<file path="config.mk">
export PLATFORM = asap7
export DESIGN_NAME = sm_fv_stream_buffer
export DESIGN_NICKNAME = d
export VERILOG_FILES = /design/src/rtl/sm_fv_stream_buffer_pkg.sv /design/src/rtl/sm_fv_fifo_core.sv /design/src/rtl/sm_fv_stream_buffer.sv
export SDC_FILE = /design/constraint.sdc
export NUM_CORES = 1
export LEC_CHECK = 0
export ABC_CLOCK_PERIOD_IN_PS = 340
export BUFFER_PORTS_ARGS = -buffer_cell BUFx3_ASAP7_75t_R
export CAP_MARGIN = 20
export CORE_AREA = 1 1 13.1 13.3
export CORNER = BC
export CTS_CLUSTER_DIAMETER = 40
export DETAILED_ROUTE_END_ITERATION = 8
export DIE_AREA = 0 0 14.1 14.3
export GPL_ROUTABILITY_DRIVEN = 0
export PLACE_DENSITY = 0.79
export SLEW_MARGIN = 20
export SYNTH_ARGS = -nofsm -noshare
export SYNTH_HDL_FRONTEND = slang
export SYNTH_SLANG_ARGS = --single-unit
export TNS_END_PERCENT = 100
</file>
<file path="constraint.sdc">
# times in ps, capacitances in fF
create_clock -name clk -period 340 [get_ports clk]
set_input_delay 0 -clock clk [delete_from_list [all_inputs] [get_ports clk]]
set_output_delay 0 -clock clk [all_outputs]
set_load 2 [all_outputs]
</file>
<file path="src/rtl/sm_fv_stream_buffer_pkg.sv">
// Shared types and default sizing for the small-FV stream buffer.
package sm_fv_stream_buffer_pkg;

    localparam int FV_bandwidth = 16;
    localparam int Max_FV_num   = 16;
    localparam int SM_FV_DEPTH  = 4;

    typedef enum logic [1:0] {
        IDLE   = 2'd0,
        STREAM = 2'd1,
        DRAIN  = 2'd2
    } sm_fv_state_e;

    typedef struct packed {
        logic [$clog2(Max_FV_num)-1:0] fv_idx;
        logic [FV_bandwidth-1:0]       data;
        logic                          last;
    } FV_line_pkt;

endpackage

</file>
<file path="src/rtl/sm_fv_fifo_core.sv">
// Circular register FIFO with push/pop/flush; read data is combinational at the read pointer.
module sm_fv_fifo_core
    import sm_fv_stream_buffer_pkg::*;
#(
    parameter int DEPTH = SM_FV_DEPTH,
    parameter int WIDTH = 8,
    localparam int PTR_W = $clog2(DEPTH),
    localparam int OCC_W = $clog2(DEPTH + 1)
) (
    input  logic             clk,
    input  logic             reset,
    input  logic             flush,
    input  logic             push,
    input  logic             pop,
    input  logic [WIDTH-1:0] wr_data,
    output logic [WIDTH-1:0] rd_data,
    output logic [OCC_W-1:0] occupancy
);

    logic [WIDTH-1:0] mem [DEPTH];
    logic [PTR_W-1:0] wr_ptr;
    logic [PTR_W-1:0] rd_ptr;
    logic             do_push;
    logic             do_pop;

    assign do_push = push && (occupancy != OCC_W'(DEPTH));
    assign do_pop  = pop && (occupancy != '0);
    assign rd_data = mem[rd_ptr];

    always_ff @(posedge clk) begin
        if (!reset) begin
            wr_ptr    <= '0;
            rd_ptr    <= '0;
            occupancy <= '0;
            // Storage is cleared so the head output reads zero out of reset.
            for (int unsigned i = 0; i < DEPTH; i++) begin
                mem[PTR_W'(i)] <= '0;
            end
        end else if (flush) begin
            wr_ptr    <= '0;
            rd_ptr    <= '0;
            occupancy <= '0;
        end else begin
            if (do_push) begin
                mem[wr_ptr] <= wr_data;
                wr_ptr      <= wr_ptr + PTR_W'(1);
            end
            if (do_pop) begin
                rd_ptr <= rd_ptr + PTR_W'(1);
            end
            if (do_push && !do_pop) begin
                occupancy <= occupancy + OCC_W'(1);
            end else if (do_pop && !do_push) begin
                occupancy <= occupancy - OCC_W'(1);
            end
        end
    end

endmodule

</file>
<file path="src/rtl/sm_fv_stream_buffer.sv">
// Per-bank elastic buffer between the big-FV bank and the small-FV stage, with iteration tracking.
module sm_fv_stream_buffer
    import sm_fv_stream_buffer_pkg::*;
#(
    parameter int DEPTH  = SM_FV_DEPTH,
    parameter int DATA_W = FV_bandwidth,
    parameter int IDX_W  = $clog2(Max_FV_num),
    localparam int OCC_W = $clog2(DEPTH + 1)
) (
    input  logic              clk,
    input  logic              reset,
    input  logic              start,
    input  logic [IDX_W-1:0]  FV_num,
    input  logic              flush,
    input  logic              in_valid,
    output logic              in_ready,
    input  logic [IDX_W-1:0]  in_fv_idx,
    input  logic [DATA_W-1:0] in_data,
    input  logic              in_last,
    output logic              out_valid,
    input  logic              out_ready,
    output logic [IDX_W-1:0]  out_fv_idx,
    output logic [DATA_W-1:0] out_data,
    output logic              busy,
    output logic              iter_done,
    output logic              len_err,
    output logic [OCC_W-1:0]  occupancy
);

    sm_fv_state_e      state;
    logic [IDX_W-1:0]  count;
    logic [IDX_W-1:0]  fv_num_q;
    logic [IDX_W:0]    count_inc;
    logic              push;
    logic              pop;
    logic              drain_empty;
    logic [IDX_W+DATA_W-1:0] rd_word;

    assign in_ready    = (state == STREAM) && (occupancy < OCC_W'(DEPTH));
    assign out_valid   = (occupancy != '0);
    assign push        = in_valid && in_ready;
    assign pop         = out_valid && out_ready;
    assign busy        = (state != IDLE);
    assign count_inc   = {1'b0, count} + (IDX_W + 1)'(1);
    // FIFO goes empty at this edge; no pushes can happen outside STREAM.
    assign drain_empty = (occupancy == '0) || ((occupancy == OCC_W'(1)) && pop);
    assign out_fv_idx  = rd_word[IDX_W+DATA_W-1:DATA_W];
    assign out_data    = rd_word[DATA_W-1:0];

    sm_fv_fifo_core #(
        .DEPTH (DEPTH),
        .WIDTH (IDX_W + DATA_W)
    ) u_fifo (
        .clk       (clk),
        .reset     (reset),
        .flush     (flush),
        .push      (push),
        .pop       (pop),
        .wr_data   ({in_fv_idx, in_data}),
        .rd_data   (rd_word),
        .occupancy (occupancy)
    );

    always_ff @(posedge clk) begin
        if (!reset) begin
            state     <= IDLE;
            count     <= '0;
            fv_num_q  <= '0;
            len_err   <= 1'b0;
            iter_done <= 1'b0;
        end else begin
            iter_done <= 1'b0;
            if (flush) begin
                state <= IDLE;
            end else begin
                case (state)
                    IDLE: begin
                        if (start) begin
                            state    <= STREAM;
                            fv_num_q <= FV_num;
                            count    <= '0;
                            len_err  <= 1'b0;
                        end
                    end
                    STREAM: begin
                        if (push) begin
                            count <= (&count) ? count : count_inc[IDX_W-1:0];
                            if (in_last) begin
                                state <= DRAIN;
                                if (count_inc != {1'b0, fv_num_q}) begin
                                    len_err <= 1'b1;
                                end
                            end
                        end
                    end
                    DRAIN: begin
                        if (drain_empty) begin
                            state     <= IDLE;
                            iter_done <= 1'b1;
                        end
                    end
                    default: state <= IDLE;
                endcase
            end
        end
    end

endmodule

</file>
==> reports/qor.txt, run 1 <==
Status: finished, final reports clean
Clock power share: 36.1%
Class of the worst hold path: primary input to register
Delay-heaviest family, CP: simple AND/OR/NAND/NOR gates
Final non-filler cell total: 805
Gr usage total: 9.12%
DR pass1 iterations: 4
CTS tree: done
Root buf cell: BUFx4
Critical path fanouts, max: 20
Die width: 14.1 µm
Syn Std Cell Area: 71.6 µm²
CORE AREA: 146 µm²
Worst-path clk slew: 22 ps
Net count after synthesis: 604
PD cells: 9900 mW/mm²
Min cycle time layout: 265 ps
P_sw: 194 µW
Synthesized flop and latch total: 101
Largest net degree at the start of global routing: 39
Initial Utilization: 49.0%
Site Rows: 45
CTS sink count: 101
Vias in the first global route: 5337
Critical path type: register to register
Synth cell types: 28
Final wirelength: 1.46 mm
Sequential-to-total area share from yosys stat: 41.1%
Post-synth top area share: 41.1%
Total chip power: 849 µW
Crit. End Element: register
Ant. Diodes: 0
Drt drc: 0
IO Count: 59
RSZ-0062 raised after global routing: no
Avg WL per Cell: 1.81 µm
Reg power frac: 53.7%
Worst Skew: 2.70 ps
1st-iter DRT viols: 148
Worst-margin pin slew: 184 ps
Most common cell after layout, fill and taps aside: BUFx2
Worst vdd ir: 3.87 mV
Share of layout cells above drive strength 1: 40.0%
Vias: 5401
Mean Syn Cell Area: 0.125 µm²
Crit path cell chain: INVx1 -> OR3x1 -> OR4x1 -> AND3x1 -> AO21x2 -> BUFx2
Final hold vios: 0
Ys flop type: DFFHQNx1
Clk Latency, worst-skew pair: 49 ps
Worst path slowest cell: OR4x1
Static leakage: 0.0587 µW
Routed Antenna Nets: 0
Switching portion of total power: 22.9%
Fmax: 3.77 GHz
DP Cell Count: 682
GR Overflow Total: 0
Most frequent cells in the layout: BUFx2, DFFHQNx1, INVx1
Internal power: 655 µW
CP required: 388 ps
CP Buf/Inv Count: 2
Vias per cell: 6.71
Async set-or-reset flop fraction in the synthesized netlist: 0%
Layout area overhead: 19.7%
First-pass GRT wire length: 2.40 mm
Mapped Cells: 573
Die Ht: 14.3 µm
DPL Wire Length: 931 µm
Worst slew margin: 42.6%
Yosys Warn Count: 1
Crit share post-route: 77.9%
Post-synth top area cell: DFFHQNx1
Postcts setup bufs: 0
Gate power share: 10.2%
Max Cap Violations: 0
CTS Buf Count: 9
Final setup fails: 0
Critical Path AT: 313 ps
H-tree levels: 3
Die ar.: 202 µm²
Nature of the critical path startpoint: register
Max clock buf depth: 2
Worst path max stage delay: 76 ps
Fin nets: 742
Synth top area cells: DFFHQNx1, OAI21x1, AND3x1
Final slew viol count: 0
TNS Setup: 0 ps
Port buffer count: 58
==> registers in the layout, summed over array words and instances (netlist names), named ones only <==
signal / cells
len_err: 1
u_fifo.rd_ptr: 2
count: 4
fv_num_q: 4
u_fifo.mem: 80
u_fifo.occupancy: 3
iter_done: 1
state: 2
u_fifo.wr_ptr: 2
==> per-layer routing <==
metal	GRT usage, %	wire length [µm]
M7	0	0
M2	19.5	518
M4	2.12	137
M6	0	0
M5	3.13	46
M3	19.3	757
==> final timing paths <==
| kind | from | to | slack (ps) | depth (start not counted) |
|---|---|---|---|---|
| worst max-delay path | state[1] | u_fifo.mem[2][4] | 75 | 6 |
| worst min-delay path | in_data[2] | u_fifo.mem[1][2] | 0.8 | 6 |
| worst max register to register | state[1] | u_fifo.mem[2][4] | 75 | 6 |
| worst min register to register | len_err | len_err | 44 | 1 |
==> cell type report <==
type,instances,area [µm²]
fill,721,60.6
multi-input combinational,348,34.5
sequential,101,29.5
timing repair buffer,172,13.5
inverter,79,3.46
tap,90,2.62
clock buffer,14,2.06
clock inverter,1,0.0729
==> cell usage after synthesis (all sizes together) (3+ instances only) <==
cell and n:
OAI21 40, OR3 42, OR4 4, NOR2 4
INV 79, AND4 5, OR2 4, XNOR2 9
OA21 24, AND2 10, DFFHQN 101, XOR2 3
AO21 67, AND3 52, BUF 45, NAND2 50
OA211 27
==> kinds of logic (layout without fill, tap and decap cells) <==
group                     Yosys count  in the layout  synth area share [%]
xor gates and xnor gates           12             12                  2.69
buffers and inverters             124            266                  10.7
and+or+nand+nor                   175            175                  21.9
DFF                               101            101                  41.1
AOI/OAI and AO/OA                 161            161                  23.6
==> through the flow <==
stage / hold WS [ps] / cell area (µm²) / utilization [%] / setup slack, ps
after floorplan: 3.58 / 71.6 / - / 153
after global placement: 17.5 / 75.7 / 51.8 / 90.1
after detailed placement: 17.8 / 75.7 / 51.8 / 88.4
after CTS: 0.0437 / 85.7 / 58.6 / 78.5
after global routing: 0.358 / 85.7 / 58.6 / 67.6
final: 0.774 / 85.7 / 58.6 / 75.0
==> tightest hold or removal path: stages <==
cell     delay [ps]
BUFx2            10
BUFx2            12
BUFx3            11
BUFx2            14
INVx1            10
OAI21x1           7
==> power by group through the flow <==
stage	sequential (µW)	combinational, µW	clock [µW]
global route	456	90.2	319
finish	456	86.3	307
detailed placement	474	64.1	0
floorplan	473	46.8	0
CTS	456	86.0	308
global placement	474	63.4	0
==> timing repair <==
action	4_1_cts	5_1_grt
resized for setup	0	0
endpoints found under the hold margin	93	0
hold buffers	108	0
endpoints found under the setup margin	0	0
Power figures use the tool's default switching activity.
==> run 2, diff against run 1 <==
Settings changed: ABC_CLOCK_PERIOD_IN_PS 340 to 245.
Clock period 340 ps to 245 ps, I/O delays scaled along.
==> reports/qor.txt, run 2 (synthesized netlist as in run 1, its figures left out) <==
Status: finished, final reports clean
P_sw: 259 µW (+33%)
Share of layout cells above drive strength 1: 40.9% (+0.91 points)
Critical path type: register to output port
Die ar.: 202 µm² (unchanged)
DP Cell Count: 692 (+1.5%)
Final hold vios: 0 (unchanged)
Port buffer count: 58 (unchanged)
Static leakage: 0.0593 µW (+1.1%)
IO Count: 59 (unchanged)
Worst-path clk slew: 21 ps (about the same)
Clk Latency, worst-skew pair: 49 ps (about the same)
Ant. Diodes: 0 (unchanged)
Switching portion of total power: 24.0% (+1.2 points)
Most frequent cells in the layout: BUFx2, DFFHQNx1, INVx1
PD cells: 12500 mW/mm² (+26%)
Reg power frac: 58.7% (+5.0 points)
Die Ht: 14.3 µm (unchanged)
Avg WL per Cell: 1.77 µm (-2.4%)
Worst path max stage delay: 44 ps (-32 ps)
CP required: 245 ps (-143 ps)
Layout area overhead: 20.3%
Worst slew margin: 63.5% (+21 points)
Routed Antenna Nets: 0 (unchanged)
CP Buf/Inv Count: 2 (unchanged)
H-tree levels: 3 (unchanged)
Class of the worst hold path: primary input to register
Largest register FFs: 80 (unchanged)
Max Cap Violations: 0 (unchanged)
Crit path cell chain: BUFx6f -> OA211x2 -> AO21x1 -> BUFx3
Worst Skew: 3.56 ps (+0.862 ps)
Site Rows: 45 (unchanged)
Delay-heaviest family, CP: compound AO/OA/AOI/OAI gates
Min cycle time layout: 229 ps
Top Registers: u_fifo.mem: 80 flops, count: 4 flops, fv_num_q: 4 flops
Top reg by flops: u_fifo.mem
Largest net degree at the start of global routing: 81 (+110%)
Worst vdd ir: 4.17 mV (+7.7%)
Crit share post-route: 93.4%
Gate power share: 11.5% (+1.3 points)
TNS Setup: 0 ps (unchanged)
Gr usage total: 8.92% (-0.20 points)
Worst path slowest cell: DFFHQNx2
Vias in the first global route: 5293 (-0.82%)
CORE AREA: 146 µm² (unchanged)
Worst-margin pin slew: 117 ps (-66.8 ps)
Most common cell after layout, fill and taps aside: BUFx2
Vias per cell: 6.69 (-0.36%)
Internal power: 819 µW (+25%)
Final wirelength: 1.45 mm (-1.0%)
Final non-filler cell total: 816 (+1.4%)
Core Util, Final: 58.9% (+0.29 points)
Final setup fails: 0 (unchanged)
Final slew viol count: 0 (unchanged)
Initial Utilization: 49.0% (unchanged)
Root buf cell: BUFx4
Crit. End Element: output port
Drt drc: 0 (unchanged)
Vias: 5455 (+1.0%)
M3 wire length: 751 µm (-0.79%)
1st-iter DRT viols: 110 (-26%)
First-pass GRT wire length: 2.36 mm (-1.7%)
CTS sink count: 101 (unchanged)
DR pass1 iterations: 6 (+2)
Critical path fanouts, max: 80 (+300%)
DPL Wire Length: 905 µm (-2.8%)
Fmax: 4.37 GHz
RSZ-0062 raised after global routing: no
Critical Path AT: 229 ps (-84 ps)
CTS Buf Count: 9 (unchanged)
Fin nets: 754 (+1.6%)
CTS tree: done
DRT M2 WL: 508 µm (-1.9%)
GR Overflow Total: 0 (unchanged)
Clock power share: 29.8% (-6.3 points)
Hold WS: 2.00 ps (+1.22 ps)
Max clock buf depth: 2 (unchanged)
Total chip power: 1080 µW (+27%)
Nature of the critical path startpoint: register
Die width: 14.1 µm (unchanged)
M4 WL: 136 µm (-0.73%)
run 2: cell types whose count changed in the layout (fill, tap and decap cells not counted):
cell,before,now
BUFx24,1,0
BUFx6f,1,3
BUFx4f,2,3
BUFx12,2,0
BUFx3,63,71
BUFx2,108,111
run 2: final timing paths:
path	slack [ps]	cells past startpoint	from	end
setup / recovery	16	4	register	out_fv_idx[3]
hold / removal	2	6	in_last	state[1]
setup reg to reg	21	7	u_fifo.occupancy[2]	u_fifo.mem[2][3]
hold reg to reg	44	1	len_err	len_err
run 2: metal layers:
metal / up-vias / GRT usage, %
M3: 328 / 18.7
M5: 2 / 3.03
M7: - / 0
M6: 0 / 0
M2: 2862 / 19.3
M1: 2207 / -
M4: 56 / 2.12
run 2: power groups by stage:
stage	Clock (µW)	Combinational (µW)	Sequential, µW
5_1_grt	339	129	633
6_report	321	124	633
3_5_place_dp	0	91.6	658
3_3_place_gp	0	90.8	658
2_1_floorplan	0	64.9	656
4_1_cts	324	123	633
run 2: stage by stage:
stage / worst slack [ps] / area (µm²)
finish: 16.1 / 86.2
global route: 15.6 / 86.2
CTS: 25.1 / 86.2
detailed placement: 36.8 / 76.7
global placement: 40.7 / 76.7
floorplan: 58.2 / 71.6
run 2: repair_timing:
| item | in CTS | in global routing |
|---|---|---|
| setup buffers | 0 | 0 |
| hold endpoints to repair | 94 | 0 |
| hold buffers | 110 | 0 |
| endpoints found under the setup margin | 0 | 0 |
| gates resized for setup | 0 | 0 |
run 2: layout make-up:
class                      instances  area (µm²)
tap                               90        2.62
sequential                       101        29.5
multi-input combinational        348        34.5
fill                             739        60.1
inverter                          79        3.46
clock buffer                      13        1.34
clock inverter                     1      0.0729
timing repair buffer             184        14.7
run 2: worst min-delay path, cell delays in order:
cell    delay (ps)
BUFx2           11
BUFx3           11
BUFx2           12
INVx1            8
OA21x2          16
NOR2x1           6
==> run 3, diff against run 2 <==
--- a/config.mk
+++ b/config.mk
@@ -7,3 +7,3 @@
 export LEC_CHECK = 0
-export ABC_CLOCK_PERIOD_IN_PS = 245
+export ABC_CLOCK_PERIOD_IN_PS = 240
 export BUFFER_PORTS_ARGS = -buffer_cell BUFx3_ASAP7_75t_R
==> constraint.sdc (replaced) <==
# times in ps, capacitances in fF
create_clock -name clk -period 240 [get_ports clk]
set_input_delay 24 -clock clk [delete_from_list [all_inputs] [get_ports clk]]
set_output_delay 24 -clock clk [all_outputs]
set_load 2 [all_outputs]
==> reports/qor.txt, run 3 (synthesized netlist as in run 1, its figures left out) <==
Hold WS: 1.60 ps (-0.391 ps)
RSZ-0062 raised after global routing: no
Static leakage: 0.0574 µW (-3.2%)
Fin nets: 694 (-8.0%)
Placed Area: 77.1 µm² (+0.42%)
Worst-path clk slew: 22 ps (about the same)
Worst-margin pin slew: 99.6 ps (-17.2 ps)
Worst Skew: 3.79 ps (+0.226 ps)
CP required: 216 ps (-29 ps)
Share of layout cells above drive strength 1: 35.8% (-5.1 points)
Post-route cell area: 82.8 µm² (-3.9%)
Top reg by flops: u_fifo.mem
Final non-filler cell total: 758 (-7.1%)
Clk Latency, worst-skew pair: 49 ps (about the same)
Internal power: 929 µW (+13%)
Worst-case reg-to-reg path depth: 5 (-2)
Nature of the critical path startpoint: register
Layout area overhead: 15.6%
Gate power share: 9.2% (-2.3 points)
Crit. End Element: output port
Max Cap Violations: 0 (unchanged)
Port buffer count: 58 (unchanged)
Die width: 14.1 µm (unchanged)
Site Rows: 45 (unchanged)
DPL Wire Length: 926 µm (+2.3%)
Vias in the first global route: 4911 (-7.2%)
Largest net degree at the start of global routing: 53 (-35%)
Final hold vios: 0 (unchanged)
CTS Buf Count: 9 (unchanged)
Die ar.: 202 µm² (unchanged)
1st-iter DRT viols: 73 (-34%)
Vias per cell: 6.89 (+3.1%)
Largest register FFs: 80 (unchanged)
Postcts setup bufs: 0 (unchanged)
First-pass GRT wire length: 2.24 mm (-5.0%)
Final setup fails: 3 (+3)
Ant. Diodes: 0 (unchanged)
Fmax: 4.10 GHz
DR pass1 iterations: 4 (-2)
DRT M2 WL: 511 µm (+0.59%)
Status: finished with violations
Final wirelength: 1.40 mm (-3.3%)
Switching portion of total power: 23.5% (-0.55 points)
Worst vdd ir: 5.70 mV (+37%)
Critical path fanouts, max: 52 (-35%)
Worst slew margin: 68.9% (+5.4 points)
CTS tree: done
Critical Path AT: 220 ps (-9 ps)
Worst path slowest cell: DFFHQNx2
Top Registers: u_fifo.mem: 80 flops, count: 4 flops, fv_num_q: 4 flops
Crit share post-route: 102%
Gr usage total: 8.49% (-0.43 points)
DP Cell Count: 695 (+0.43%)
Critical path type: register to output port
CTS Hold Bufs: 33 (-70%)
Post-CTS resize count: 0 (unchanged)
Initial Utilization: 49.0% (unchanged)
Failing checks: negative setup slack
Vias: 5224 (-4.2%)
Routed Antenna Nets: 0 (unchanged)
Die Ht: 14.3 µm (unchanged)
Min cycle time layout: 244 ps
PD cells: 14700 mW/mm² (+17%)
M4 WL: 142 µm (+4.4%)
Avg WL per Cell: 1.84 µm (+4.1%)
GR Overflow Total: 0 (unchanged)
Drt drc: 0 (unchanged)
Final WS setup: -3.63 ps (-19.7 ps)
Most common cell after layout, fill and taps aside: DFFHQNx1
Class of the worst hold path: primary input to register
Worst path max stage delay: 47 ps (+3 ps)
Crit path cell chain: BUFx6f -> OA211x2 -> AO21x1 -> BUFx3
CTS sink count: 101 (unchanged)
M3 wire length: 697 µm (-7.2%)
H-tree levels: 3 (unchanged)
Max clock buf depth: 2 (unchanged)
Final slew viol count: 0 (unchanged)
Most frequent cells in the layout: DFFHQNx1, INVx1, BUFx3
Root buf cell: BUFx4
Clock power share: 37.7% (+7.9 points)
IO Count: 59 (unchanged)
Hold depth: 4 (-2)
CORE AREA: 146 µm² (unchanged)
P_sw: 285 µW (+10%)
Reg power frac: 53.2% (-5.5 points)
run 3: worst paths after layout:
path / from / slack (ps) / endpoint
max reg2reg: state[0] / 28 / u_fifo.mem[2][4]
min reg2reg: len_err / 44 / len_err
min: in_data[0] / 2 / u_fifo.mem[1][0]
max: register / -4 / out_data[8]
run 3: area by class of cell:
cell class	instances	area, µm²
Inverter	79	3.46
Timing Repair Buffer	124	10.4
Clock buffer	14	2.10
Multi-Input combinational cell	348	34.5
Fill cell	702	63.5
Sequential cell	101	29.5
Tap cell	90	2.62
Clock inverter	2	0.204
run 3: critical path, delay by kind of cell (launching register included):
kind / cells / cell delay, ps
AO/OA/AOI/OAI: 2 / 58
flip-flops: 1 / 47
buffers and inverters: 2 / 38
run 3: per-layer routing:
layer	part of all wire (%)	vias up	GRT usage, %
M7	0	-	0
M4	10	49	2.46
M3	50	322	17.3
M1	-	2089	-
M6	0	0	0
M5	3.3	0	2.71
M2	37	2764	18.8
run 3: stage by stage:
step | setup WS, ps | utilization, % | setup TNS (ps) | total power [µW]
global placement | 37.0 | 52.7 | 0 | 764
global route | 3.46 | 56.6 | 0 | 1240
floorplan | 53.2 | - | 0 | 736
detailed placement | 31.2 | 52.7 | 0 | 766
finish | -3.63 | 56.6 | -8.15 | 1210
CTS | 11.7 | 55.9 | 0 | 1210
run 3: power by group through the flow:
stage	Combinational, µW	Clock (µW)	Sequential (µW)
2_1_floorplan	66.3	0	670
4_1_cts	106	458	645
6_report	111	457	645
5_1_grt	116	476	646
3_5_place_dp	93.9	0	672
3_3_place_gp	92.9	0	672
